This design was run with a modified .lib file in place of the original IHP SG13G2 PDK's. Gate delays, capacitances and power were changed (see the excerpt below), so these are not the results of the original IHP SG13G2. The PDK's .lef, .gds and wire RC files are unchanged.

==> src/rtl/hazard_pkg.sv <==
// Shared definitions for the Tuse/Tnew hazard scoreboard: default widths,
// the "never read" Tuse marker, the scoreboard entry layout and the per
// instruction-class timing values used by the address/timing decoder.
package hazard_pkg;

    localparam int unsigned AW_DEF = 5;
    localparam int unsigned TW_DEF = 3;

    // All-ones Tuse means the operand is never read; never stored as a Tnew.
    localparam logic [TW_DEF-1:0] TNONE = {TW_DEF{1'b1}};

    typedef struct packed {
        logic [AW_DEF-1:0] waddr;
        logic [TW_DEF-1:0] tnew;
    } sb_entry_t;

    localparam sb_entry_t SB_BUBBLE = '{waddr: '0, tnew: '0};

    // Tnew: cycles after E entry until the result exists in the pipe.
    localparam logic [TW_DEF-1:0] TNEW_ALU  = 3'd1;
    localparam logic [TW_DEF-1:0] TNEW_LOAD = 3'd2;
    localparam logic [TW_DEF-1:0] TNEW_LUI  = 3'd0;
    localparam logic [TW_DEF-1:0] TNEW_JAL  = 3'd1;

    // Tuse: cycles after D until the operand is consumed.
    localparam logic [TW_DEF-1:0] TUSE_BRANCH   = 3'd0;
    localparam logic [TW_DEF-1:0] TUSE_JR       = 3'd0;
    localparam logic [TW_DEF-1:0] TUSE_ALU      = 3'd1;
    localparam logic [TW_DEF-1:0] TUSE_STORE_RT = 3'd2;

endpackage

==> src/rtl/hazard_if.sv <==
// Decode-side descriptor bus and scoreboard results. The master is the
// decode stage; the slave is the hazard scoreboard.
interface hazard_if
    import hazard_pkg::*;
#(
    parameter int unsigned NUM_RD = 2,
    parameter int unsigned DEPTH  = 3,
    parameter int unsigned AW     = AW_DEF,
    parameter int unsigned TW     = TW_DEF,
    parameter int unsigned SW     = 2
);

    logic                   d_valid;
    logic [NUM_RD*AW-1:0]   d_raddr;
    logic [NUM_RD*TW-1:0]   d_tuse;
    logic [AW-1:0]          d_waddr;
    logic [TW-1:0]          d_tnew;
    logic                   flush;
    logic                   stall;
    logic [NUM_RD*SW-1:0]   fwd_sel;
    logic [DEPTH*AW-1:0]    stage_waddr;
    logic [DEPTH*TW-1:0]    stage_tnew;

    modport master (
        output d_valid, d_raddr, d_tuse, d_waddr, d_tnew, flush,
        input  stall, fwd_sel, stage_waddr, stage_tnew
    );

    modport slave (
        input  d_valid, d_raddr, d_tuse, d_waddr, d_tnew, flush,
        output stall, fwd_sel, stage_waddr, stage_tnew
    );

endinterface

==> src/rtl/hazard_port_check.sv <==
// One decode read port checked against every tracked stage. The youngest
// matching writer decides both the stall request and the forward select.
module hazard_port_check
    import hazard_pkg::*;
#(
    parameter int unsigned DEPTH = 3,
    parameter int unsigned AW    = AW_DEF,
    parameter int unsigned TW    = TW_DEF,
    parameter int unsigned SW    = 2
) (
    input  logic [AW-1:0]       raddr,
    input  logic [TW-1:0]       tuse,
    input  logic [DEPTH*AW-1:0] stage_waddr,
    input  logic [DEPTH*TW-1:0] stage_tnew,
    output logic                hazard,
    output logic [SW-1:0]       fwd_sel
);

    localparam logic [TW-1:0] TNONE_W = {TW{1'b1}};

    logic          active;
    logic          hit;
    logic [TW-1:0] hit_tnew;
    logic [SW-1:0] hit_sel;

    // $0 and unread operands never cause a hazard; bubbles carry waddr 0
    // so they can never match an active port.
    assign active = (raddr != '0) && (tuse != TNONE_W);

    // Priority match: scan oldest to youngest so the youngest writer wins.
    always_comb begin
        hit      = 1'b0;
        hit_tnew = '0;
        hit_sel  = '0;
        for (int i = DEPTH - 1; i >= 0; i--) begin
            if (stage_waddr[i*AW +: AW] == raddr) begin
                hit      = 1'b1;
                hit_tnew = stage_tnew[i*TW +: TW];
                hit_sel  = SW'(i + 1);
            end
        end
    end

    // Stall when the value arrives later than it is needed; forward only a
    // value that already exists (tnew 0).
    always_comb begin
        hazard  = 1'b0;
        fwd_sel = '0;
        if (active && hit) begin
            hazard = (hit_tnew > tuse);
            if (hit_tnew == '0) begin
                fwd_sel = hit_sel;
            end
        end
    end

endmodule

==> src/rtl/hazard_scoreboard.sv <==
// Tuse/Tnew hazard unit: a shifting scoreboard of in-flight writers (E, M, W)
// with per-cycle Tnew countdown, producing the D-stage stall and per-port
// forward selects.
module hazard_scoreboard
    import hazard_pkg::*;
#(
    parameter int unsigned NUM_RD = 2,
    parameter int unsigned DEPTH  = 3,
    parameter int unsigned AW     = AW_DEF,
    parameter int unsigned TW     = TW_DEF,
    parameter int unsigned SW     = 2
) (
    input logic     clk,
    input logic     rst_n,
    hazard_if.slave bus
);

    localparam logic [TW-1:0] TNONE_W = {TW{1'b1}};

    logic [AW-1:0]        waddr_q [DEPTH];
    logic [AW-1:0]        waddr_d [DEPTH];
    logic [TW-1:0]        tnew_q  [DEPTH];
    logic [TW-1:0]        tnew_d  [DEPTH];
    logic [DEPTH*AW-1:0]  stage_waddr;
    logic [DEPTH*TW-1:0]  stage_tnew;
    logic [NUM_RD-1:0]    hazard;
    logic [NUM_RD*SW-1:0] fwd_sel;
    logic                 stall;
    logic                 insert;
    logic [TW-1:0]        d_tnew_clamped;

    // Flatten the scoreboard for the port checkers and the downstream muxes.
    always_comb begin
        stage_waddr = '0;
        stage_tnew  = '0;
        for (int i = 0; i < DEPTH; i++) begin
            stage_waddr[i*AW +: AW] = waddr_q[i];
            stage_tnew[i*TW +: TW]  = tnew_q[i];
        end
    end

    for (genvar r = 0; r < NUM_RD; r++) begin : g_port
        hazard_port_check #(
            .DEPTH (DEPTH),
            .AW    (AW),
            .TW    (TW),
            .SW    (SW)
        ) u_check (
            .raddr       (bus.d_raddr[r*AW +: AW]),
            .tuse        (bus.d_tuse[r*TW +: TW]),
            .stage_waddr (stage_waddr),
            .stage_tnew  (stage_tnew),
            .hazard      (hazard[r]),
            .fwd_sel     (fwd_sel[r*SW +: SW])
        );
    end

    // A bubble in D can never stall, whatever its descriptor fields say.
    assign stall  = bus.d_valid & (|hazard);
    assign insert = bus.d_valid & ~stall & ~bus.flush;

    // TNONE is reserved for Tuse; clamp it so a stored Tnew still counts down.
    assign d_tnew_clamped = (bus.d_tnew == TNONE_W) ? TNONE_W - 1'b1 : bus.d_tnew;

    // Next scoreboard: E takes D or a bubble, later stages shift with a
    // saturating Tnew decrement; W's old entry drops off the end.
    always_comb begin
        for (int i = 0; i < DEPTH; i++) begin
            waddr_d[i] = '0;
            tnew_d[i]  = '0;
        end
        if (insert) begin
            waddr_d[0] = bus.d_waddr;
            tnew_d[0]  = d_tnew_clamped;
        end
        for (int i = 1; i < DEPTH; i++) begin
            waddr_d[i] = waddr_q[i-1];
            tnew_d[i]  = (tnew_q[i-1] == '0) ? '0 : tnew_q[i-1] - 1'b1;
        end
    end

    // Scoreboard state; reset empties every stage.
    always_ff @(posedge clk or negedge rst_n) begin
        if (!rst_n) begin
            for (int i = 0; i < DEPTH; i++) begin
                waddr_q[i] <= '0;
                tnew_q[i]  <= '0;
            end
        end else begin
            for (int i = 0; i < DEPTH; i++) begin
                waddr_q[i] <= waddr_d[i];
                tnew_q[i]  <= tnew_d[i];
            end
        end
    end

    assign bus.stall       = stall;
    assign bus.fwd_sel     = fwd_sel;
    assign bus.stage_waddr = stage_waddr;
    assign bus.stage_tnew  = stage_tnew;

endmodule

==> src/flat_wrapper.sv <==
// flat-port wrapper written by rule: the top's interface ports become plain ports
module hazard_scoreboard_flat import hazard_pkg::*;
#(
    parameter int unsigned NUM_RD = 2,
    parameter int unsigned DEPTH  = 3,
    parameter int unsigned AW     = AW_DEF,
    parameter int unsigned TW     = TW_DEF,
    parameter int unsigned SW     = 2
)
  (clk, rst_n, bus_d_valid, bus_d_raddr, bus_d_tuse, bus_d_waddr, bus_d_tnew, bus_flush, bus_stall, bus_fwd_sel, bus_stage_waddr, bus_stage_tnew);
  hazard_if #(.NUM_RD(NUM_RD), .DEPTH(DEPTH), .AW(AW), .TW(TW), .SW(SW)) bus_i ();
  input logic clk;
  input logic rst_n;
  input wire logic [$bits(bus_i.d_valid)-1:0] bus_d_valid;
  input wire logic [$bits(bus_i.d_raddr)-1:0] bus_d_raddr;
  input wire logic [$bits(bus_i.d_tuse)-1:0] bus_d_tuse;
  input wire logic [$bits(bus_i.d_waddr)-1:0] bus_d_waddr;
  input wire logic [$bits(bus_i.d_tnew)-1:0] bus_d_tnew;
  input wire logic [$bits(bus_i.flush)-1:0] bus_flush;
  output wire logic [$bits(bus_i.stall)-1:0] bus_stall;
  output wire logic [$bits(bus_i.fwd_sel)-1:0] bus_fwd_sel;
  output wire logic [$bits(bus_i.stage_waddr)-1:0] bus_stage_waddr;
  output wire logic [$bits(bus_i.stage_tnew)-1:0] bus_stage_tnew;
  assign bus_i.d_valid = bus_d_valid;
  assign bus_i.d_raddr = bus_d_raddr;
  assign bus_i.d_tuse = bus_d_tuse;
  assign bus_i.d_waddr = bus_d_waddr;
  assign bus_i.d_tnew = bus_d_tnew;
  assign bus_i.flush = bus_flush;
  assign bus_stall = bus_i.stall;
  assign bus_fwd_sel = bus_i.fwd_sel;
  assign bus_stage_waddr = bus_i.stage_waddr;
  assign bus_stage_tnew = bus_i.stage_tnew;
  hazard_scoreboard #(.NUM_RD(NUM_RD), .DEPTH(DEPTH), .AW(AW), .TW(TW), .SW(SW)) u_core (.clk(clk), .rst_n(rst_n), .bus(bus_i));
endmodule
==> config.mk <==
export PLATFORM = ihp-sg13g2
export DESIGN_NAME = hazard_scoreboard_flat
export DESIGN_NICKNAME = d
export VERILOG_FILES = /design/src/rtl/hazard_pkg.sv /design/src/rtl/hazard_if.sv /design/src/rtl/hazard_port_check.sv /design/src/rtl/hazard_scoreboard.sv /design/src/flat_wrapper.sv
export SDC_FILE = /design/constraint.sdc
export NUM_CORES = 1
export LEC_CHECK = 0
export BUFFER_PORTS_ARGS = -buffer_cell sg13g2_buf_4
export CAP_MARGIN = 10
export CORE_ASPECT_RATIO = 0.8
export CORE_UTILIZATION = 52
export CTS_BUF_LIST = sg13g2_buf_8 sg13g2_buf_16
export DETAILED_ROUTE_END_ITERATION = 8
export GPL_TIMING_DRIVEN = 0
export LIB_FILES = /design/modified/sg13g2_stdcell_typ_1p20V_25C.lib
export PLACE_DENSITY = 0.81
export SYNTH_ARGS = -nofsm -noshare
export SYNTH_HDL_FRONTEND = slang
export SYNTH_SLANG_ARGS = --single-unit
==> constraint.sdc <==
create_clock -name clk -period 3.2 [get_ports clk]
set_clock_uncertainty 0.15 [all_clocks]
set_input_delay 0.64 -clock clk [delete_from_list [all_inputs] [get_ports clk]]
set_output_delay 0.64 -clock clk [all_outputs]
set_load 0.02 [all_outputs]
==> ihp-sg13g2_excerpts/config.mk <==
# Excerpt of ihp-sg13g2/config.mk
# A value set with ?= is a default, which the design's own settings replace.
export DONT_USE_CELLS += \
sg13g2_lgcp_1 \
sg13g2_sighold \
sg13g2_slgcp_1 \
sg13g2_dfrbp_2
export IO_PLACER_V ?= Metal2
export IO_PLACER_H ?= Metal3
export CORE_MARGIN ?= 17.5
export PLACE_DENSITY ?= 0.65
export MIN_ROUTING_LAYER    ?= Metal2
export MAX_ROUTING_LAYER    ?= Metal5
==> ihp-sg13g2_excerpts/tech.lef <==
# Excerpt of ihp-sg13g2/lef/sg13g2_tech.lef
LAYER Metal1
  TYPE ROUTING ;
  DIRECTION HORIZONTAL ;
  PITCH 0.42 ;
  WIDTH 0.16 ;
END Metal1
LAYER Metal2
  TYPE ROUTING ;
  DIRECTION VERTICAL ;
  PITCH 0.48 ;
  WIDTH 0.20 ;
END Metal2
LAYER Metal3
  TYPE ROUTING ;
  DIRECTION HORIZONTAL ;
  PITCH 0.42 ;
  WIDTH 0.20 ;
END Metal3
LAYER Metal4
  TYPE ROUTING ;
  DIRECTION VERTICAL ;
  PITCH 0.48 ;
  WIDTH 0.20 ;
END Metal4
LAYER Metal5
  TYPE ROUTING ;
  DIRECTION HORIZONTAL ;
  PITCH 0.42 ;
  WIDTH 0.20 ;
END Metal5
# Excerpt of ihp-sg13g2/lef/sg13g2_stdcell.lef
SITE CoreSite
  CLASS CORE ;
  SIZE 0.48 BY 3.78 ;
END CoreSite
==> ihp-sg13g2_excerpts/setRC.tcl <==
# Excerpt of ihp-sg13g2/setRC.tcl
# Resistance in kohm and capacitance in pF, per um of wire. Final timing uses extracted values instead.
set_layer_rc -layer Metal2 -resistance 2.53519E-03 -capacitance 1.69121E-04
set_layer_rc -layer Metal3 -resistance 1.54329E-03 -capacitance 1.82832E-04
set_layer_rc -layer Metal4 -resistance 6.31424E-04 -capacitance 1.66454E-04
set_layer_rc -layer Metal5 -resistance 6.84051E-04 -capacitance 8.57431E-05
set_wire_rc -signal -resistance 2.07259E-03 -capacitance 1.73072E-04
set_wire_rc -clock -resistance 2.48603E-03 -capacitance 1.44812E-04
==> ihp-sg13g2_excerpts/modified/cells.lib <==
/* modified .lib (not the original values) */
/* Excerpt of the modified library that the flow read. Cells: for some kinds of gate, the type with
   the most total area after synthesis of the first run. It also covers part of the worst setup path
   after layout of the first run. Delay tables are given for some arcs of that path, cut to the rows
   and columns near its slews and loads. Where several tables fit an arc's edges, the slowest sets
   its delay; tables that set no delay on this path are left out. The other tables are samples, cut
   to their first index points. Everything else is left out. */
/* /design/modified/sg13g2_stdcell_typ_1p20V_25C.lib (modified) */
library (sg13g2_stdcell_typ_1p20V_25C) {
  delay_model : table_lookup;
  capacitive_load_unit (1,pf);
  leakage_power_unit : "1pW";
  time_unit : "1ns";
  voltage_unit : "1V";
  nom_voltage : 1.2;
  power_lut_template (POWER_7x7ds1) {
    variable_1 : input_transition_time;
    variable_2 : total_output_net_capacitance;
  }
  lu_table_template (TIMING_DELAY_7x7ds1) {
    variable_1 : input_net_transition;
    variable_2 : total_output_net_capacitance;
  }
  power_lut_template (passive_POWER_7x1ds1) {
    variable_1 : input_transition_time;
  }
  cell (sg13g2_a221oi_1) {
    area : 14.5152;
    pin (Y) {
      direction : "output";
      function : "!((A1*A2)+(B1*B2)+C1)";
      max_capacitance : 0.3;
      timing () {
        related_pin : "B2";
        timing_sense : negative_unate;
        timing_type : combinational;
        when : "(A1 * !A2 * B1 * !C1)";
        cell_rise (TIMING_DELAY_7x7ds1) {
          index_1 ("0.0966, 0.174");
          index_2 ("0.001, 0.0234");
          values ( \
            "0.201675, 0.499633", \
            "0.233084, 0.539225" \
          );
        }
      }
    }
    pin (A1) {
      direction : "input";
      capacitance : 0.00296655;
      rise_capacitance : 0.00294125;
      fall_capacitance : 0.00299185;
    }
    pin (A2) {
      direction : "input";
      capacitance : 0.00300247;
      rise_capacitance : 0.00305076;
      fall_capacitance : 0.00295419;
    }
    pin (B1) {
      direction : "input";
      capacitance : 0.00292453;
      rise_capacitance : 0.00291621;
      fall_capacitance : 0.00293285;
    }
    pin (B2) {
      direction : "input";
      capacitance : 0.00302059;
      rise_capacitance : 0.00308525;
      fall_capacitance : 0.00295594;
    }
    pin (C1) {
      direction : "input";
      capacitance : 0.0028559;
      rise_capacitance : 0.00293337;
      fall_capacitance : 0.00277843;
    }
  }
  cell (sg13g2_a22oi_1) {
    area : 10.8486;
    cell_leakage_power : 95.8169;
    pin (Y) {
      direction : "output";
      function : "!((A1*A2)+(B1*B2))";
      max_capacitance : 0.3;
    }
    pin (A1) {
      direction : "input";
      capacitance : 0.00310361;
      rise_capacitance : 0.00308057;
      fall_capacitance : 0.00312665;
    }
    pin (A2) {
      direction : "input";
      capacitance : 0.00309569;
      rise_capacitance : 0.00314706;
      fall_capacitance : 0.00304433;
    }
    pin (B1) {
      direction : "input";
      capacitance : 0.00303787;
      rise_capacitance : 0.00317505;
      fall_capacitance : 0.0029007;
    }
    pin (B2) {
      direction : "input";
      capacitance : 0.00301539;
      rise_capacitance : 0.00307879;
      fall_capacitance : 0.002952;
    }
  }
  cell (sg13g2_and3_1) {
    area : 12.7008;
    cell_leakage_power : 80.6641;
    pin (X) {
      direction : "output";
      function : "(A*B*C)";
      max_capacitance : 0.3;
      timing () {
        related_pin : "A";
        timing_sense : positive_unate;
        timing_type : combinational;
        cell_rise (TIMING_DELAY_7x7ds1) {
          index_1 ("0.0186, 0.0966");
          index_2 ("0.001, 0.0234");
          values ( \
            "0.170811, 0.314465", \
            "0.23123, 0.375854" \
          );
        }
      }
    }
    pin (A) {
      direction : "input";
      capacitance : 0.00304286;
      rise_capacitance : 0.00303432;
      fall_capacitance : 0.0030514;
    }
    pin (B) {
      direction : "input";
      capacitance : 0.00301729;
      rise_capacitance : 0.00306784;
      fall_capacitance : 0.00296675;
    }
    pin (C) {
      direction : "input";
      capacitance : 0.00302698;
      rise_capacitance : 0.00309193;
      fall_capacitance : 0.00296202;
    }
  }
  cell (sg13g2_buf_1) {
    area : 7.2576;
    cell_leakage_power : 93.7694;
    pin (X) {
      direction : "output";
      function : "A";
      max_capacitance : 0.3;
      timing () {
        related_pin : "A";
        timing_sense : positive_unate;
        timing_type : combinational;
        cell_rise (TIMING_DELAY_7x7ds1) {
          index_1 ("0.3294, 0.6408, 1.263");
          index_2 ("0.001, 0.0234");
          values ( \
            "0.199362, 0.304056", \
            "0.258084, 0.373512", \
            "0.337141, 0.472758" \
          );
        }
      }
    }
    pin (A) {
      direction : "input";
      capacitance : 0.00239919;
      rise_capacitance : 0.00243029;
      fall_capacitance : 0.00236809;
    }
  }
  cell (sg13g2_dfrbpq_1) {
    area : 48.9888;
    cell_leakage_power : 459.464;
    pin (Q) {
      direction : "output";
      function : "IQ";
      max_capacitance : 0.3;
      timing () {
        related_pin : "CLK";
        timing_sense : non_unate;
        timing_type : rising_edge;
        cell_rise (TIMING_DELAY_7x7ds1) {
          index_1 ("0.0186, 0.0966");
          index_2 ("0.001, 0.0234, 0.039");
          values ( \
            "0.156312, 0.221556, 0.264872", \
            "0.193883, 0.259702, 0.303134" \
          );
        }
      }
    }
    pin (CLK) {
      direction : "input";
      capacitance : 0.00312974;
      rise_capacitance : 0.00335537;
      fall_capacitance : 0.0028665;
      internal_power () {
        rise_power (passive_POWER_7x1ds1) {
          index_1 ("0.0186, 0.0966, 0.174");
          values ( \
            "0.00596527, 0.00575667, 0.00577093" \
          );
        }
      }
    }
    pin (D) {
      direction : "input";
      capacitance : 0.00160417;
      rise_capacitance : 0.00159277;
      fall_capacitance : 0.00161558;
    }
    pin (RESET_B) {
      direction : "input";
      capacitance : 0.00574793;
      rise_capacitance : 0.00575915;
      fall_capacitance : 0.00573857;
    }
    ff (IQ,IQN) {
      clear : "RESET_B'";
      clocked_on : "CLK";
      next_state : "D";
    }
  }
  cell (sg13g2_inv_1) {
    area : 5.4432;
    cell_leakage_power : 51.6626;
    pin (Y) {
      direction : "output";
      function : "!(A)";
      max_capacitance : 0.3;
      timing () {
        related_pin : "A";
        timing_sense : negative_unate;
        timing_type : combinational;
        cell_rise (TIMING_DELAY_7x7ds1) {
          index_1 ("0.0186, 0.0966, 0.174");
          index_2 ("0.001, 0.0234");
          values ( \
            "0.0242663, 0.100178", \
            "0.0470034, 0.150307", \
            "0.058362, 0.190015" \
          );
        }
      }
    }
    pin (A) {
      direction : "input";
      capacitance : 0.00301082;
      rise_capacitance : 0.00306516;
      fall_capacitance : 0.0029565;
    }
  }
  cell (sg13g2_nand3_1) {
    area : 9.072;
    cell_leakage_power : 47.9516;
    pin (Y) {
      direction : "output";
      function : "!(A*B*C)";
      max_capacitance : 0.3;
    }
    pin (A) {
      direction : "input";
      capacitance : 0.00290857;
      rise_capacitance : 0.0029449;
      fall_capacitance : 0.00287224;
    }
    pin (B) {
      direction : "input";
      capacitance : 0.00303958;
      rise_capacitance : 0.00314606;
      fall_capacitance : 0.00293311;
    }
    pin (C) {
      direction : "input";
      capacitance : 0.00300896;
      rise_capacitance : 0.00313125;
      fall_capacitance : 0.00288667;
    }
  }
  cell (sg13g2_nand4_1) {
    area : 10.8864;
    pin (Y) {
      direction : "output";
      function : "!(A*B*C*D)";
      max_capacitance : 0.3;
      timing () {
        related_pin : "A";
        timing_sense : negative_unate;
        timing_type : combinational;
        cell_fall (TIMING_DELAY_7x7ds1) {
          index_1 ("0.0186, 0.0966");
          index_2 ("0.001, 0.0234");
          values ( \
            "0.0639993, 0.264555", \
            "0.0932779, 0.301841" \
          );
        }
      }
      timing () {
        related_pin : "B";
        timing_sense : negative_unate;
        timing_type : combinational;
        cell_fall (TIMING_DELAY_7x7ds1) {
          index_1 ("0.174, 0.3294");
          index_2 ("0.001, 0.0234, 0.039");
          values ( \
            "0.1294, 0.348986, 0.487685", \
            "0.159228, 0.410847, 0.555335" \
          );
        }
      }
    }
    pin (A) {
      direction : "input";
      capacitance : 0.00289974;
      rise_capacitance : 0.00293149;
      fall_capacitance : 0.00286798;
    }
    pin (B) {
      direction : "input";
      capacitance : 0.00304044;
      rise_capacitance : 0.00313805;
      fall_capacitance : 0.00294283;
    }
    pin (C) {
      direction : "input";
      capacitance : 0.00305936;
      rise_capacitance : 0.0031698;
      fall_capacitance : 0.00294892;
    }
    pin (D) {
      direction : "input";
      capacitance : 0.00302933;
      rise_capacitance : 0.00315248;
      fall_capacitance : 0.00290619;
    }
  }
  cell (sg13g2_nor2b_1) {
    area : 9.072;
    cell_leakage_power : 62.5238;
    pin (Y) {
      direction : "output";
      function : "!(A+!B_N)";
      max_capacitance : 0.3;
      internal_power () {
        related_pin : "B_N";
        rise_power (POWER_7x7ds1) {
          index_1 ("0.0186, 0.0966, 0.174");
          index_2 ("0.001, 0.0234, 0.039");
          values ( \
            "0.0044095, 0.00457853, 0.00456646", \
            "0.00430881, 0.00452517, 0.00461985", \
            "0.00427511, 0.00447384, 0.00448073" \
          );
        }
      }
    }
    pin (A) {
      direction : "input";
      capacitance : 0.00304042;
      rise_capacitance : 0.00311728;
      fall_capacitance : 0.00296356;
    }
    pin (B_N) {
      direction : "input";
      capacitance : 0.00235657;
      rise_capacitance : 0.00238798;
      fall_capacitance : 0.00232517;
    }
  }
  cell (sg13g2_nor2b_2) {
    area : 12.7008;
    pin (Y) {
      direction : "output";
      function : "!(A+!B_N)";
      max_capacitance : 0.6;
      timing () {
        related_pin : "A";
        timing_sense : negative_unate;
        timing_type : combinational;
        cell_rise (TIMING_DELAY_7x7ds1) {
          index_1 ("0.0966, 0.174");
          index_2 ("0.001, 0.0468");
          values ( \
            "0.0759318, 0.29932", \
            "0.0913207, 0.349017" \
          );
        }
      }
    }
    pin (A) {
      direction : "input";
      capacitance : 0.00589852;
      rise_capacitance : 0.0060611;
      fall_capacitance : 0.00573594;
    }
    pin (B_N) {
      direction : "input";
      capacitance : 0.00278769;
      rise_capacitance : 0.00283402;
      fall_capacitance : 0.00274136;
    }
  }
  cell (sg13g2_o21ai_1) {
    area : 9.072;
    cell_leakage_power : 59.5208;
    pin (Y) {
      direction : "output";
      function : "!((A1+A2)*B1)";
      max_capacitance : 0.3;
      timing () {
        related_pin : "A2";
        timing_sense : negative_unate;
        timing_type : combinational;
        cell_rise (TIMING_DELAY_7x7ds1) {
          index_1 ("0.0966, 0.174");
          index_2 ("0.001, 0.0234");
          values ( \
            "0.143273, 0.410747", \
            "0.176923, 0.467476" \
          );
        }
      }
    }
    pin (A1) {
      direction : "input";
      capacitance : 0.003911;
      rise_capacitance : 0.00401845;
      fall_capacitance : 0.00380355;
    }
    pin (A2) {
      direction : "input";
      capacitance : 0.0038751;
      rise_capacitance : 0.00409195;
      fall_capacitance : 0.00365825;
    }
    pin (B1) {
      direction : "input";
      capacitance : 0.00372317;
      rise_capacitance : 0.00382756;
      fall_capacitance : 0.00361878;
    }
  }
  cell (sg13g2_or3_1) {
    area : 12.7008;
    cell_leakage_power : 65.8384;
    pin (X) {
      direction : "output";
      function : "(A+B+C)";
      max_capacitance : 0.3;
      timing () {
        related_pin : "A";
        timing_sense : positive_unate;
        timing_type : combinational;
        cell_rise (TIMING_DELAY_7x7ds1) {
          index_1 ("0.0186, 0.0966");
          index_2 ("0.001, 0.0234, 0.039");
          values ( \
            "0.116847, 0.239277, 0.318392", \
            "0.19085, 0.313993, 0.393036" \
          );
        }
      }
    }
    pin (A) {
      direction : "input";
      capacitance : 0.00259423;
      rise_capacitance : 0.00260481;
      fall_capacitance : 0.00258366;
    }
    pin (B) {
      direction : "input";
      capacitance : 0.00252763;
      rise_capacitance : 0.00256438;
      fall_capacitance : 0.00249088;
    }
    pin (C) {
      direction : "input";
      capacitance : 0.00240308;
      rise_capacitance : 0.00249939;
      fall_capacitance : 0.00230678;
    }
  }
  cell (sg13g2_xor2_1) {
    area : 14.5152;
    cell_leakage_power : 86.864;
    pin (X) {
      direction : "output";
      function : "(A^B)";
      max_capacitance : 0.3;
      timing () {
        related_pin : "A";
        timing_sense : non_unate;
        timing_type : combinational;
        cell_rise (TIMING_DELAY_7x7ds1) {
          index_1 ("0.0186, 0.0966, 0.174");
          index_2 ("0.001, 0.0234");
          values ( \
            "0.0657733, 0.213547", \
            "0.0978204, 0.250619", \
            "0.117432, 0.281826" \
          );
        }
      }
      internal_power () {
        related_pin : "B";
        rise_power (POWER_7x7ds1) {
          index_1 ("0.0186, 0.0966, 0.174");
          index_2 ("0.001, 0.0234");
          values ( \
            "0.00437871, 0.00412071", \
            "0.0039493, 0.00391509", \
            "0.00385339, 0.00386644" \
          );
        }
      }
    }
    pin (A) {
      direction : "input";
      capacitance : 0.00637725;
      rise_capacitance : 0.00645315;
      fall_capacitance : 0.00630134;
    }
    pin (B) {
      direction : "input";
      capacitance : 0.00570053;
      rise_capacitance : 0.00579061;
      fall_capacitance : 0.00561044;
    }
  }
}
# results with the modified .lib
# [After elaboration in Yosys (flattened, before gate mapping)]
# Cells that the tools add are included.
[op_classes] n_addsub=2 n_mul=0 n_div=0 n_lt_le_gt_ge=2 eq_ne=9 n_shift=0 n_mux=29 bitwise=5 reduce_logical=11
[op_table] op="5-bit equality test" n=6
[op_table] op="3-bit 2-to-1 mux" n=10
[op_table] op="2-bit 2-to-1 mux" n=10
[op_table] op="3-bit logical NOT" n=4
[op_table] op="5-bit nonzero test" n=2
[op_table] op="1-bit 2-to-1 mux" n=8
[op_table] op="3-bit > comparator" n=2
[op_table] op="3-bit != test, second input constant" n=2
[op_table] op="3-bit by 1-bit subtractor with 3-bit output, second input constant" n=2
[op_table] op="5-bit 2-to-1 mux" n=1
[op_table] op="1-bit logical AND" n=4
[op_table] op="1-bit AND" n=3
[op_table] op="3-bit equality test, second input constant" n=1
[op_table] op="1-bit inverter" n=2
[op_table] op="2-bit OR reduction" n=1
[word_totals] register_bits=24 latch_bits=0 ramBits=0 romBits=0 inputBits=28 out_inout_bits=29 word_cells=64 mem_count=0

# [Logic depth before layout (Yosys ltp)]
# Gate-level depths: netlist of the first run.
[depth] ltp_word=12 depth_mapped=8 mapped_depth_nobuf=8

# [Modules after synthesis]
# Synthesis of the first run repeated with hierarchy kept, for this count alone.
[hier_totals] hier_cells=177 area_unflattened_um2=2745.0
[by_module_without_submodules] module="hazard_scoreboard" instances=1 cells_each=67 area_each_um2=1533.2 seq_area_each_um2=1175.7
[by_module_without_submodules] module="hazard_port_check" instances=2 cells_each=55 area_each_um2=605.9 seq_area_each_um2=0.0

# [Worst setup path before layout of the first run]
# Ideal clock, no wire load.
[synth_timing] path_kind="input-to-output" start="input bus_d_raddr[6]" end="output bus_stall" arrival_ps=2485 t_required_ps=2410 path_slack_ps=-75 path_stages=8 n_path_buf=0 cell_sequence="nor2b_1 -> nor4_2 -> and4_1 -> a221oi_1 -> or4_1 -> o21ai_1 -> nor3_2 -> nor2b_1"
[synth_between] elab_chain_cells=8 elab_cells_between_ends=16 classes_between="order compare: 1; eq/ne: 3; mux: 7; bitwise: 1; reduce/logical: 4"
[synth_lines] element="from (decl)" line_no="flat_wrapper.sv:15" source="input wire logic [$bits(bus_i.d_raddr)-1:0] bus_d_raddr;"
[synth_lines] element="5-bit equality test" line_no="hazard_port_check.sv:36" source="if (stage_waddr[i*AW +: AW] == raddr) begin"
[synth_lines] element="3-bit 2-to-1 mux / 1-bit 2-to-1 mux (equally long branches) (3 in series)" line_no="hazard_port_check.sv:36"
[synth_lines] element="3-bit > comparator / 1-bit logical AND (equally long branches)" line_no="hazard_port_check.sv:50, hazard_port_check.sv:49"
[synth_lines] element="1-bit 2-to-1 mux (*)" line_no="hazard_port_check.sv:49" source="if (active && hit) begin"
[synth_lines] element="2-bit OR reduction (*)" line_no="hazard_scoreboard.sv:59" source="assign stall = bus.d_valid & (|hazard);"
[synth_lines] element="1-bit AND (*)" line_no="hazard_scoreboard.sv:59"
[synth_lines] element="to (decl)" line_no="flat_wrapper.sv:20" source="output wire logic [$bits(bus_i.stall)-1:0] bus_stall;"
# Every way passes the cells marked *; elsewhere a longest branch is shown, timed or not.

# [Worst setup path in the final report of the first run]
[layout_timing] start="input bus_d_raddr[7]" end="output bus_stall"
# Same word-level chain as after synthesis.

# [Use of the excerpt's cells after synthesis of the first run]
[synth_cells_by_type] cell="dfrbpq_1" n=24 total_area_um2=1175.7
[synth_cells_by_type] cell="xor2_1" n=20 total_area_um2=290.3
[synth_cells_by_type] cell="nor2b_1" n=13 total_area_um2=117.9
[synth_cells_by_type] cell="and3_1" n=9 total_area_um2=114.3
[synth_cells_by_type] cell="a22oi_1" n=8 total_area_um2=86.8
[synth_cells_by_type] cell="nand3_1" n=9 total_area_um2=81.6
[synth_cells_by_type] cell="buf_1" n=10 total_area_um2=72.6
[synth_cells_by_type] cell="o21ai_1" n=8 total_area_um2=72.6
[synth_cells_by_type] cell="a221oi_1" n=3 total_area_um2=43.5
[synth_cells_by_type] cell="nand4_1" n=4 total_area_um2=43.5
[synth_cells_by_type] cell="inv_1" n=6 total_area_um2=32.7
[synth_cells_by_type] cell="or3_1" n=2 total_area_um2=25.4
[synth_cells_by_type] cell="types not in the excerpt (16)" n=74 total_area_um2=756.6
[synth_cells_by_type] cell="total" n=190 total_area_um2=2913.6

# [Slew, load and delay along the final worst setup path of the first run]
# Extracted parasitics: loads include the wires, and delays are computed at the effective capacitance, not at the whole load.
[layout_launch] path_kind="input-to-output" input_arrival_ns=0.6400
[layout_arcs] cell="buf_16" arc="A->X" edge_in_out="fall->fall" input_wire_delay_ns=0.0004 in_slew_ns=0.0008 output_load_pF=0.0330 arc_delay_ns=0.0904 out_arrival_ns=0.7308
[layout_arcs] cell="nor2b_2" arc="B_N->Y" edge_in_out="fall->fall" input_wire_delay_ns=0.0004 in_slew_ns=0.0320 output_load_pF=0.0074 arc_delay_ns=0.1254 out_arrival_ns=0.8566
[layout_arcs] cell="nor4_2" arc="A->Y" edge_in_out="fall->rise" input_wire_delay_ns=0.0001 in_slew_ns=0.0562 output_load_pF=0.0237 arc_delay_ns=0.3847 out_arrival_ns=1.2413
[layout_arcs] cell="buf_1" arc="A->X" edge_in_out="rise->rise" input_wire_delay_ns=0.0005 in_slew_ns=0.3700 output_load_pF=0.0046 arc_delay_ns=0.2242 out_arrival_ns=1.4660
[layout_arcs] cell="nand4_1" arc="A->Y" edge_in_out="rise->fall" input_wire_delay_ns=0.0001 in_slew_ns=0.0616 output_load_pF=0.0046 arc_delay_ns=0.1128 out_arrival_ns=1.5789
[layout_arcs] cell="o21ai_1" arc="A2->Y" edge_in_out="fall->rise" input_wire_delay_ns=0.0000 in_slew_ns=0.1203 output_load_pF=0.0150 arc_delay_ns=0.3256 out_arrival_ns=1.9045
[layout_arcs] cell="nand4_1" arc="B->Y" edge_in_out="rise->fall" input_wire_delay_ns=0.0003 in_slew_ns=0.3007 output_load_pF=0.0068 arc_delay_ns=0.2175 out_arrival_ns=2.1224
[layout_arcs] cell="a221oi_1" arc="B2->Y" edge_in_out="fall->rise" input_wire_delay_ns=0.0001 in_slew_ns=0.1609 output_load_pF=0.0072 arc_delay_ns=0.3128 out_arrival_ns=2.4353
[layout_arcs] cell="nor3_2" arc="A->Y" edge_in_out="rise->fall" input_wire_delay_ns=0.0001 in_slew_ns=0.2414 output_load_pF=0.0168 arc_delay_ns=0.1788 out_arrival_ns=2.6142
[layout_arcs] cell="nor2b_2" arc="A->Y" edge_in_out="fall->rise" input_wire_delay_ns=0.0004 in_slew_ns=0.1175 output_load_pF=0.0107 arc_delay_ns=0.1295 out_arrival_ns=2.7441
[layout_arcs] cell="buf_8" arc="A->X" edge_in_out="rise->rise" input_wire_delay_ns=0.0001 in_slew_ns=0.1110 output_load_pF=0.0236 arc_delay_ns=0.1609 out_arrival_ns=2.9051
[layout_path_end] arrival_ns=2.9054 t_required_ns=2.4100 path_slack_ns=-0.4954

# results with the modified .lib
==> results.md, run 1 <==
* Status: complete, but fails checks
* Violations in the final reports: negative setup slack
* # clock sinks at 24
* Non-Filler Instances at 277
* Tapcell count at 0
* Num rows at 17
* H-Tree Depth at 2
* Core area at 5340 sq um
* Vias in the first global route at approximately 1700
* DR WL Metal4 at approximately 350 um
* Post-Synthesis Cells at 190
* Top cell type's share of synthesized area at about two fifths
* # hold bufs at CTS at 0
* Vias at 1645
* Startpoint types: input port
* DR iter-0 viols at 134
* Syn_nets at 218
* Layout area overhead at 47.1%
* Die width at 119 um
* Reg2reg start: u_core.bus.stage_waddr[7]
* Synth area leader: dfrbpq_1
* Drt wl/cell at 26.1 um
* Max_slew headroom at 82.5%
* Top layer in use: Metal4
* Wire length on Metal2 at 3780 um
* PnR Total Power at roughly 0.00051 W
* Unrepaired setup endpoints after global routing: true
* Netlist cell types at 28
* Ratio of cells with drive above 1 in the final layout at between 30% and 40%
* Final setup margin at -0.495 ns
* Ranking of synthesized cells by area: dfrbpq_1, xor2_1, nor2b_1
* Total CTS buffers at 5
* Syn Area/Cell at 15.3 sq um
* CP Data Arrival Time at about 2.9 ns
* Skew-Pair Late Insertion Delay at 0.22 ns
* CP Max Fanout at 5
* I/O Pins at 57
* PD cells at 119 nW/um^2
* Most common cell in the netlist: dfrbpq_1
* Cell Area, Synth at 2910 sq um
* Final antenna-violating net count at 0
* Detailed Place HPWL at 5390 um
* Crit share post-route at 115%
* Clock Tree Buf Depth at 2
* Worst setup startpoint: bus_d_raddr[7]
* Reg clk slew, reported paths at roughly 0.040 ns
* Pre-Repair DR Iteration Count at 5
* WP data required at 2.41 ns
* Worst slew pin tran at ~0.44 ns
* Final Util at roughly 80%
* Highest ir drop seen on vdd at 0.00137 V
* Antenna cells at 0
* Die area at 12100 sq um
* #FFs+latches synth at 24
* Clk root buf: buf_8
* Sequential-to-total area share from yosys stat at 40.4%
* Critical path class: input port to output pin
* Total track usage at under 10%
* Top post-synthesis cells by count: dfrbpq_1, xor2_1, nor2_1
* Crit path time final at 3.70 ns
* Largest net degree at the start of global routing at 9
* Fin. max-slew vios at 0
* Initial core utilization at 54.6%
* DP Cell Count at 251
* CTS tree: done
* Final Setup Violations at 3
* IO buf count at 56
* Synth warn at 1
* DR WL Metal3 at 3100 um
* DRC Markers at 0
* Type of the worst min-delay path: flop to flop
* DIE HEIGHT at 102 um
* Post-Route WL at ~7200 um
* GPL Wtd Cong at 0.523
* Antenna violations before repair at 0
* Layout Nets at 307
* Fmax at 271 MHz
* Final Hold Viols at 0
* Max Cap Violations at 0
* Hold_sp: u_core.bus.stage_waddr[6]
* Leak at 71.5 nW
* Max-fanout violation count at 0
* Top FF cell, synth: dfrbpq_1
* First-pass GRT wire length at 10800 um
* Via/cell ratio at 5.94
* Crit. End Element: output pin
* GR Overflow Total at 0
-- state kept, by name, summed over array words and instances, names as in the netlist --
register and count:
u_core.bus.stage_tnew 9, u_core.bus.stage_waddr 15
-- worst max-delay path: stages --
cell	delay, ns
buf_16	0.09
nor2b_2	0.13
nor4_2	0.38
buf_1	0.22
nand4_1	0.11
o21ai_1	0.33
nand4_1	0.22
a221oi_1	0.31
nor3_2	0.18
nor2b_2	0.13
buf_8	0.16
-- cells in the final DEF (no fill, tap or decap), drive strengths merged --
| cell type | Yosys | layout |
|---|---|---|
| and4 | 2 | 2 |
| nand2 | 10 | 10 |
| a21o | 2 | 2 |
| a221oi | 3 | 3 |
| nand4 | 4 | 4 |
| xnor2 | 6 | 6 |
| nand3 | 9 | 9 |
| nor2 | 16 | 16 |
| inv | 6 | 6 |
| nor4 | 6 | 6 |
| nand3b | 2 | 2 |
| and2 | 9 | 9 |
| xor2 | 20 | 20 |
| o21ai | 8 | 8 |
| dfrbpq | 24 | 24 |
| nor3 | 12 | 12 |
| or4 | 1 | 1 |
| or3 | 2 | 2 |
| nand2b | 2 | 2 |
| nor2b | 13 | 13 |
| and3 | 10 | 10 |
| buf | 10 | 97 |
| a22oi | 8 | 8 |
| a21oi | 5 | 5 |
-- report_power, final --
group          total (W)  switching [W]  internal [W]
Sequential      0.000235     0.00000957      0.000225
Clock           0.000162      0.0000701     0.0000918
Combinational   0.000115      0.0000611     0.0000537
Total           0.000512       0.000141      0.000371
-- logic make-up after synthesis --
kind of cell,Yosys count,synth area share (%)
compound gates,26,9.39
xor+xnor,26,13.0
buf+inv,16,3.61
flops,24,40.4
simple gates,98,33.7
-- layout make-up --
cell class | count | area [sq um]
Fill cell | 216 | 1050
Timing Repair Buffer | 82 | 1190
Multi-Input combinational cell | 150 | 1700
Buffer | 10 | 72.6
Clock buffer | 5 | 118
Sequential cell | 24 | 1180
Inverter | 6 | 32.7
-- metal layers --
metal | global-route usage [%] | up-vias
Metal1 | - | 861
Metal2 | 20.0 | 737
Metal3 | 12.3 | 47
Metal4 | 0.501 | 0
Metal5 | 0 | -
-- repair_timing --
action,in CTS,in global routing
pin swaps,19,26
resized for setup,17,16
setup buffers,15,7
setup endpoints to repair,6,12
-- metrics by stage --
step	setup TNS, ns	setup WS (ns)	instance area [sq um]	hold WS [ns]
finish	-1.15	-0.495	4290	0.115
global route	-2.27	-0.634	4290	0.121
CTS	-1.23	-0.519	4130	0.117
detailed placement	-2.87	-0.691	3770	0.106
global placement	-2.22	-0.537	3730	0.105
floorplan	0	0.0102	2920	0.0821
-- worst paths after layout --
kind	cells after the start	slack, ns	end
worst max-delay path	11	-0.50	bus_stall
worst min-delay path	0	0.12	u_core.bus.stage_waddr[11]
worst max register to register	10	0.30	u_core.bus.stage_tnew[0]
worst min register to register	0	0.12	u_core.bus.stage_waddr[11]
max in group asynchronous	3	1.77	u_core.bus.stage_waddr[13]
min in group asynchronous	2	0.67	u_core.bus.stage_tnew[5]
No activity file was read; power rests on OpenSTA's default activity.
==> run 2, diff against run 1 <==
--- a/config.mk
+++ b/config.mk
@@ -13,7 +13,8 @@
 export DETAILED_ROUTE_END_ITERATION = 8
 export GPL_TIMING_DRIVEN = 0
 export LIB_FILES = /design/modified/sg13g2_stdcell_typ_1p20V_25C.lib
-export PLACE_DENSITY = 0.81
+export PLACE_DENSITY = 0.83
 export SYNTH_ARGS = -nofsm -noshare
 export SYNTH_HDL_FRONTEND = slang
+export SYNTH_HIERARCHICAL = 1
 export SYNTH_SLANG_ARGS = --single-unit
# results with the modified .lib
==> run 2 against run 1 <==
Against the previous run:
- the flow still finishes with violations (negative setup slack)
- critical path depth is the same
- cell area fell by 5.5%
- synthesized cell count down 6.8%
- clock power grew 6%
- first-iteration DRC count is 9.7% higher
- final cell count is 8.7% lower
- worst hold slack got worse by 0.0063 ns
- synthesized area is 5.8% lower
- global-route usage rose by 0.63 points
- routed wire length fell by 2.2%
- sequential cell count unchanged
- die area is 4.0% lower
- critical path type unchanged
- critical endpoint unchanged
==> results.md, run 2 <==
* Largest net degree at the start of global routing at 9 (unchanged)
* Vias in the first global route at 1494 (-11%)
* Clock share of power at 33.0% (+1.4 points)
* Top post-synthesis cells by count: dfrbpq_1, xor2_1, inv_1
* Final Setup Violations at 5 (+2)
* Detailed Place HPWL at 5360 um (-0.51%)
* Syn_nets at 205 (-6.0%)
* Antenna violations before repair at 0 (unchanged)
* H-Tree Depth at 2 (unchanged)
* Final Hold Viols at 0 (unchanged)
* I/O Pins at 57 (unchanged)
* #FFs+latches synth at 24 (unchanged)
* Ratio of cells with drive above 1 in the final layout at 33.6% (+2.2 points)
* Layout Nets at 283 (-7.8%)
* Top FF cell, synth: dfrbpq_1
* Crit share post-route at 112% (-3.3 points)
* Max-fanout violation count at 0 (unchanged)
* Leak at 66.2 nW (-7.4%)
* Highest ir drop seen on vdd at 0.000737 V (-46%)
* Fin. max-slew vios at 0 (unchanged)
* Max_slew headroom at 83.9% (+1.4 points)
* DRC Markers at 0 (unchanged)
* Switching share of power at 28.5% (+0.95 points)
* CTS tree: done
* IO buf count at 56 (unchanged)
* Post-Synthesis Cells at 177 (-6.8%)
* Final antenna-violating net count at 0 (unchanged)
* DIE HEIGHT at 100 um (-1.9%)
* Die width at 116 um (-2.1%)
* Wire length on Metal2 at 3770 um (-0.16%)
* GPL Wtd Cong at 0.533 (+1.8%)
* Sw Pwr at 0.000147 W (+4.4%)
* Antenna cells at 0 (unchanged)
* Drt wl/cell at 27.9 um (+7.0%)
* Worst slew pin tran at 0.404 ns (-0.0343 ns)
* WP data required at 2.41 ns (about the same)
* Crit. End Element: output pin
* Die area at 11600 sq um (-4.0%)
* Violations in the final reports: negative setup slack
* Sequential-to-total area share from yosys stat at 42.8% (+2.5 points)
* Commonest non-fill, non-tap cell in the layout: buf_4
* Total track usage at 8.59% (+0.63 points)
* P_int at 0.000369 W (-0.44%)
* Flop pwr share at 45.7% (-0.2 points)
* Total CTS buffers at 5 (unchanged)
* Synth warn at 6 (+5)
* Setup TNS at -1.17 ns (-0.0172 ns)
* Max Cap Violations at 0 (unchanged)
* DR WL Metal3 at 2870 um (-7.4%)
* Comb power frac at 21.2% (-1.2 points)
* Vias at 1573 (-4.4%)
* DR iter-0 viols at 147 (+9.7%)
* CP Max Fanout at 4 (-1)
* Reg clk slew, reported paths at 0.05 ns (about the same)
* # clock sinks at 24 (unchanged)
* PD cells at 127 nW/um^2 (+6.7%)
* Final Util at 83.1% (+2.8 points)
* Final setup margin at -0.390 ns (+0.106 ns)
* Clock Tree Buf Depth at 2 (unchanged)
* Num rows at 16 (-1)
* Clk root buf: buf_8
* Via/cell ratio at 6.22 (+4.7%)
* Max reg flops at 15 (unchanged)
* First-pass GRT wire length at 10800 um (-0.60%)
* Layout area overhead at 47.6%
* Worst setup startpoint: bus_d_raddr[5]
* Ranking of synthesized cells by area: dfrbpq_1, xor2_1, nor3_1
* Startpoint types: input port
* Leading cell types in the layout, fill and taps excluded: buf_4, buf_1, dfrbpq_1, xor2_1, inv_1
* Top cell type's share of synthesized area at 42.8% (+2.5 points)
* Synth area leader: dfrbpq_1
* Hold_sp: u_core/bus.stage_waddr[5]
* Type of the worst min-delay path: flop to flop
* PnR Total Power at 0.000516 W (+0.89%)
* Reg2reg start: u_core/bus.stage_waddr[7]
* Critical path class: input port to output pin
* Syn Area/Cell at 15.5 sq um (+1.1%)
* # hold bufs at CTS at 0 (unchanged)
* GR Overflow Total at 0 (unchanged)
* Initial core utilization at 56.3% (+1.7 points)
* Core area at 4880 sq um (-8.6%)
* Pre-Repair DR Iteration Count at 4 (-1)
* Post-Route WL at 7060 um (-2.2%)
* Skew-Pair Late Insertion Delay at 0.23 ns (about the same)
* Fmax at 279 MHz (+2.9%)
* Status: complete, but fails checks
* Tapcell count at 0 (unchanged)
* Crit path time final at 3.59 ns (-0.106 ns)
* Unrepaired setup endpoints after global routing: true
* Top layer in use: Metal4
* CP Data Arrival Time at 2.80 ns (-0.11 ns)
* Netlist cell types at 27 (-3.6%)
* Cell Area, Synth at 2750 sq um (-5.8%)
* DR WL Metal4 at 423 um (+21%)
[run 2: critical path, cell delays in order]
cell,delay [ns]
buf_16,0.09
xor2_1,0.12
nor3_2,0.27
nand3_1,0.15
and2_1,0.21
a22oi_1,0.24
a22oi_1,0.25
a21oi_2,0.18
or2_1,0.24
and2_2,0.25
buf_8,0.14
[run 2: kinds of logic (layout without fill, tap and decap cells)]
group           count (synthesis)  after routing  share of synthesized area, %
simple gates                   74             74                          26.6
xor+xnor                       30             30                          15.9
buf+inv                        27            103                          6.35
flops                          24             24                          42.8
compound gates                 22             22                          8.32
[run 2: final cells by class]
cell class	instances	area, sq um
repair buffers	72	1130
clock buffers	5	118
fillers	171	826
plain buffers	10	72.6
inverters	16	87.1
multi-input cells	126	1470
flip-flops and latches	24	1180
[run 2: timing repair]
action	in CTS	in global routing
setup buffers	11	4
pin swaps	20	12
gates resized for setup	15	12
endpoints found under the setup margin	5	13
[run 2: path summary, 6_finish.rpt]
kind,cells past startpoint,end,slack [ns]
setup / recovery,11,bus_stall,-0.39
hold / removal,0,u_core/bus.stage_waddr[10],0.11
setup reg to reg,10,u_core/bus.stage_tnew[0],0.46
hold reg to reg,0,u_core/bus.stage_waddr[10],0.11
max in group asynchronous,4,u_core/bus.stage_waddr[3],1.01
min in group asynchronous,1,u_core/bus.stage_waddr[9],0.50
[run 2: power by group through the flow]
stage | registers, W | logic, W | clock network (W)
global route | 0.000237 | 0.000118 | 0.000186
detailed placement | 0.000239 | 0.0000930 | 0
CTS | 0.000236 | 0.000102 | 0.000175
floorplan | 0.000239 | 0.0000422 | 0
global placement | 0.000238 | 0.0000883 | 0
finish | 0.000236 | 0.000110 | 0.000171
[run 2: routing by layer]
| layer | vias up | global-route usage [%] |
|---|---|---|
| Metal5 | - | 0 |
| Metal4 | 0 | 0 |
| Metal3 | 84 | 12.0 |
| Metal2 | 723 | 24.5 |
| Metal1 | 766 | - |
[run 2: through the flow]
step / area, sq um / std cells / worst slack (ns) / hold slack (ns)
after floorplan: 2770 / 177 / -0.0145 / 0.0798
after global placement: 3580 / 233 / -0.521 / 0.0958
after detailed placement: 3610 / 237 / -0.650 / 0.101
after CTS: 3930 / 252 / -0.346 / 0.111
after global routing: 4050 / 253 / -0.529 / 0.118
final: 4050 / 253 / -0.390 / 0.109
==> run 3, diff against run 2 <==
--- a/config.mk
+++ b/config.mk
@@ -14,6 +14,7 @@
 export GPL_TIMING_DRIVEN = 0
 export LIB_FILES = /design/modified/sg13g2_stdcell_typ_1p20V_25C.lib
 export PLACE_DENSITY = 0.83
+export SKIP_LAST_GASP = 1
 export SYNTH_ARGS = -nofsm -noshare
 export SYNTH_HDL_FRONTEND = slang
 export SYNTH_HIERARCHICAL = 1
# results with the modified .lib
==> run 3 against run 2 <==
Against the previous run:
- the run still ends with negative setup slack unresolved
- global-route usage grew 0.072 points
- register-to-register slack lost 0.09 ns
- critical path depth stayed put
- power is essentially flat
- count of clock-buffer cells in the layout unchanged
- non-clock buffer count is 1 higher
- maximum frequency is 1.7% lower
- clock power is essentially flat
- largest cell class unchanged
==> results.md, run 3 (synthesized netlist as in run 2, its figures left out) <==
* Hold_sp: u_core/bus.stage_waddr[5]
* Crit share post-route at 114% (+2.0 points)
* # clock sinks at 24 (unchanged)
* Register-to-register setup slack at 0.37 ns (-0.09 ns)
* GPL Wtd Cong at 0.533 (unchanged)
* Max_slew headroom at 83.1% (-0.84 points)
* Reg clk slew, reported paths at 0.05 ns (about the same)
* First-pass GRT wire length at 10800 um (+0.54%)
* Vias at 1587 (+0.89%)
* Violations in the final reports: negative setup slack
* WP data required at 2.41 ns (about the same)
* Skew-Pair Late Insertion Delay at 0.23 ns (about the same)
* Fin. max-slew vios at 0 (unchanged)
* PD cells at 128 nW/um^2 (+0.82%)
* Fmax at 274 MHz (-1.7%)
* Unrepaired setup endpoints after global routing: true
* Antenna violations before repair at 0 (unchanged)
* Startpoint types: input port
* Detailed Place HPWL at 5360 um (unchanged)
* Highest ir drop seen on vdd at 0.00249 V (+240%)
* H-Tree Depth at 2 (unchanged)
* Status: complete, but fails checks
* Reg2Reg Depth at 10 (unchanged)
* Post-Route WL at 7210 um (+2.1%)
* End of the worst register-to-register path: u_core/bus.stage_tnew[0]
* Leak at 65.5 nW (-1.2%)
* Tapcell count at 0 (unchanged)
* Layout area overhead at 46.5%
* Total track usage at 8.66% (+0.072 points)
* Via/cell ratio at 6.25 (+0.49%)
* Critical path class: input port to output pin
* Crit. End Element: output pin
* Clk root buf: buf_8
* Commonest non-fill, non-tap cell in the layout: buf_4
* Core area at 4880 sq um (unchanged)
* Type of the worst min-delay path: flop to flop
* Vias in the first global route at 1497 (+0.20%)
* Largest net degree at the start of global routing at 9 (unchanged)
* IO buf count at 56 (unchanged)
* Num rows at 16 (unchanged)
* Min Hold Slack at 0.110 ns (+0.00104 ns)
* Max-fanout violation count at 0 (unchanged)
* Worst slew pin tran at 0.425 ns (+0.0211 ns)
* Reg2reg start: u_core/bus.stage_waddr[7]
* Final antenna-violating net count at 0 (unchanged)
* Hold depth at 0 (unchanged)
* CTS tree: done
* DRC Markers at 0 (unchanged)
* Total CTS buffers at 5 (unchanged)
* Max reg flops at 15 (unchanged)
* Layout Nets at 284 (+0.35%)
* Pre-Repair DR Iteration Count at 4 (unchanged)
* Max Cap Violations at 0 (unchanged)
* Drt wl/cell at 28.4 um (+1.7%)
* Crit path time final at 3.65 ns (+0.0632 ns)
* CP Max Fanout at 5 (+1)
* DR iter-0 viols at 159 (+8.2%)
* Antenna cells at 0 (unchanged)
* DIE HEIGHT at 100 um (unchanged)
* Die width at 116 um (unchanged)
* Die area at 11600 sq um (unchanged)
* Clock Tree Buf Depth at 2 (unchanged)
* Ratio of cells with drive above 1 in the final layout at 32.7% (-0.92 points)
* Final Setup Violations at 5 (unchanged)
* Final Util at 82.4% (-0.63 points)
* Leading cell types in the layout, fill and taps excluded: buf_4, buf_1, dfrbpq_1, xor2_1, inv_1
* Final setup margin at -0.453 ns (-0.0632 ns)
* Hold EP: u_core/bus.stage_waddr[10]
* I/O Pins at 57 (unchanged)
* GR Overflow Total at 0 (unchanged)
* Initial core utilization at 56.3% (unchanged)
* Final Hold Viols at 0 (unchanged)
* CP Data Arrival Time at 2.86 ns (+0.06 ns)
* Fillers at 181 (+5.8%)
* # hold bufs at CTS at 0 (unchanged)
run 3: cell types whose count changed in the layout (fill, tap and decap cells not counted):
cell     before  now
buf_4        46   47
buf_16        5    4
a21oi_1       3    4
buf_1        25   27
buf_2         1    0
a21oi_2       3    2
run 3: power breakdown:
part           internal [W]  switching (W)
Clock             0.0000920      0.0000797
Sequential         0.000225      0.0000108
Combinational     0.0000508      0.0000581
Total              0.000368       0.000149
run 3: metal layers:
metal,track usage (%),wire (um),share of wire (%),vias to the layer above
Metal4,0,396,5.5,0
Metal3,12.1,2910,40,82
Metal2,24.7,3900,54,734
Metal1,-,-,-,771
Metal5,0,0,0,-
run 3: final cells by class:
cell class	instances	area [sq um]	area share [%]
Clock buffer	5	118	2.93
Multi-Input combinational cell	126	1460	36.4
Sequential cell	24	1180	29.2
Timing Repair Buffer	73	1100	27.5
Buffer	10	72.6	1.81
Inverter	16	87.1	2.17
run 3: repair_timing:
item | in CTS | in global routing
pin swaps | 20 | 16
setup endpoints to repair | 5 | 13
setup buffers | 11 | 5
gates cloned | 0 | 0
gates resized for setup | 11 | 12
run 3: worst max path at each step:
stage              startpoint   endpoint  slack [ns]  cells past startpoint
2_1_floorplan  bus_d_raddr[9]  bus_stall       -0.01                     10
5_1_grt        bus_d_raddr[5]  bus_stall       -0.58                     11
6_report       bus_d_raddr[5]  bus_stall       -0.45                     11
4_1_cts        bus_d_raddr[5]  bus_stall       -0.35                     11
3_5_place_dp   bus_d_raddr[7]  bus_stall       -0.65                     12
3_3_place_gp   bus_d_raddr[7]  bus_stall       -0.52                     12
run 3: critical path, stage by stage:
cell      delay, ns
buf_16         0.09
xor2_1         0.13
nor3_2         0.28
nand2_2        0.16
a221oi_1       0.42
nor3_2         0.16
o21ai_1        0.15
a21oi_2        0.18
or2_1          0.28
and2_2         0.22
buf_8          0.14
run 3: through the flow:
step / TNS, ns / total power [W] / area [sq um] / setup WS, ns / std cells
CTS: -1.08 / 0.000510 / 3870 / -0.346 / 252
global route: -2.09 / 0.000540 / 4020 / -0.577 / 254
detailed placement: -2.53 / 0.000332 / 3610 / -0.650 / 237
floorplan: -0.0145 / 0.000281 / 2770 / -0.0145 / 177
global placement: -0.777 / 0.000326 / 3580 / -0.521 / 233
finish: -1.44 / 0.000517 / 4020 / -0.453 / 254
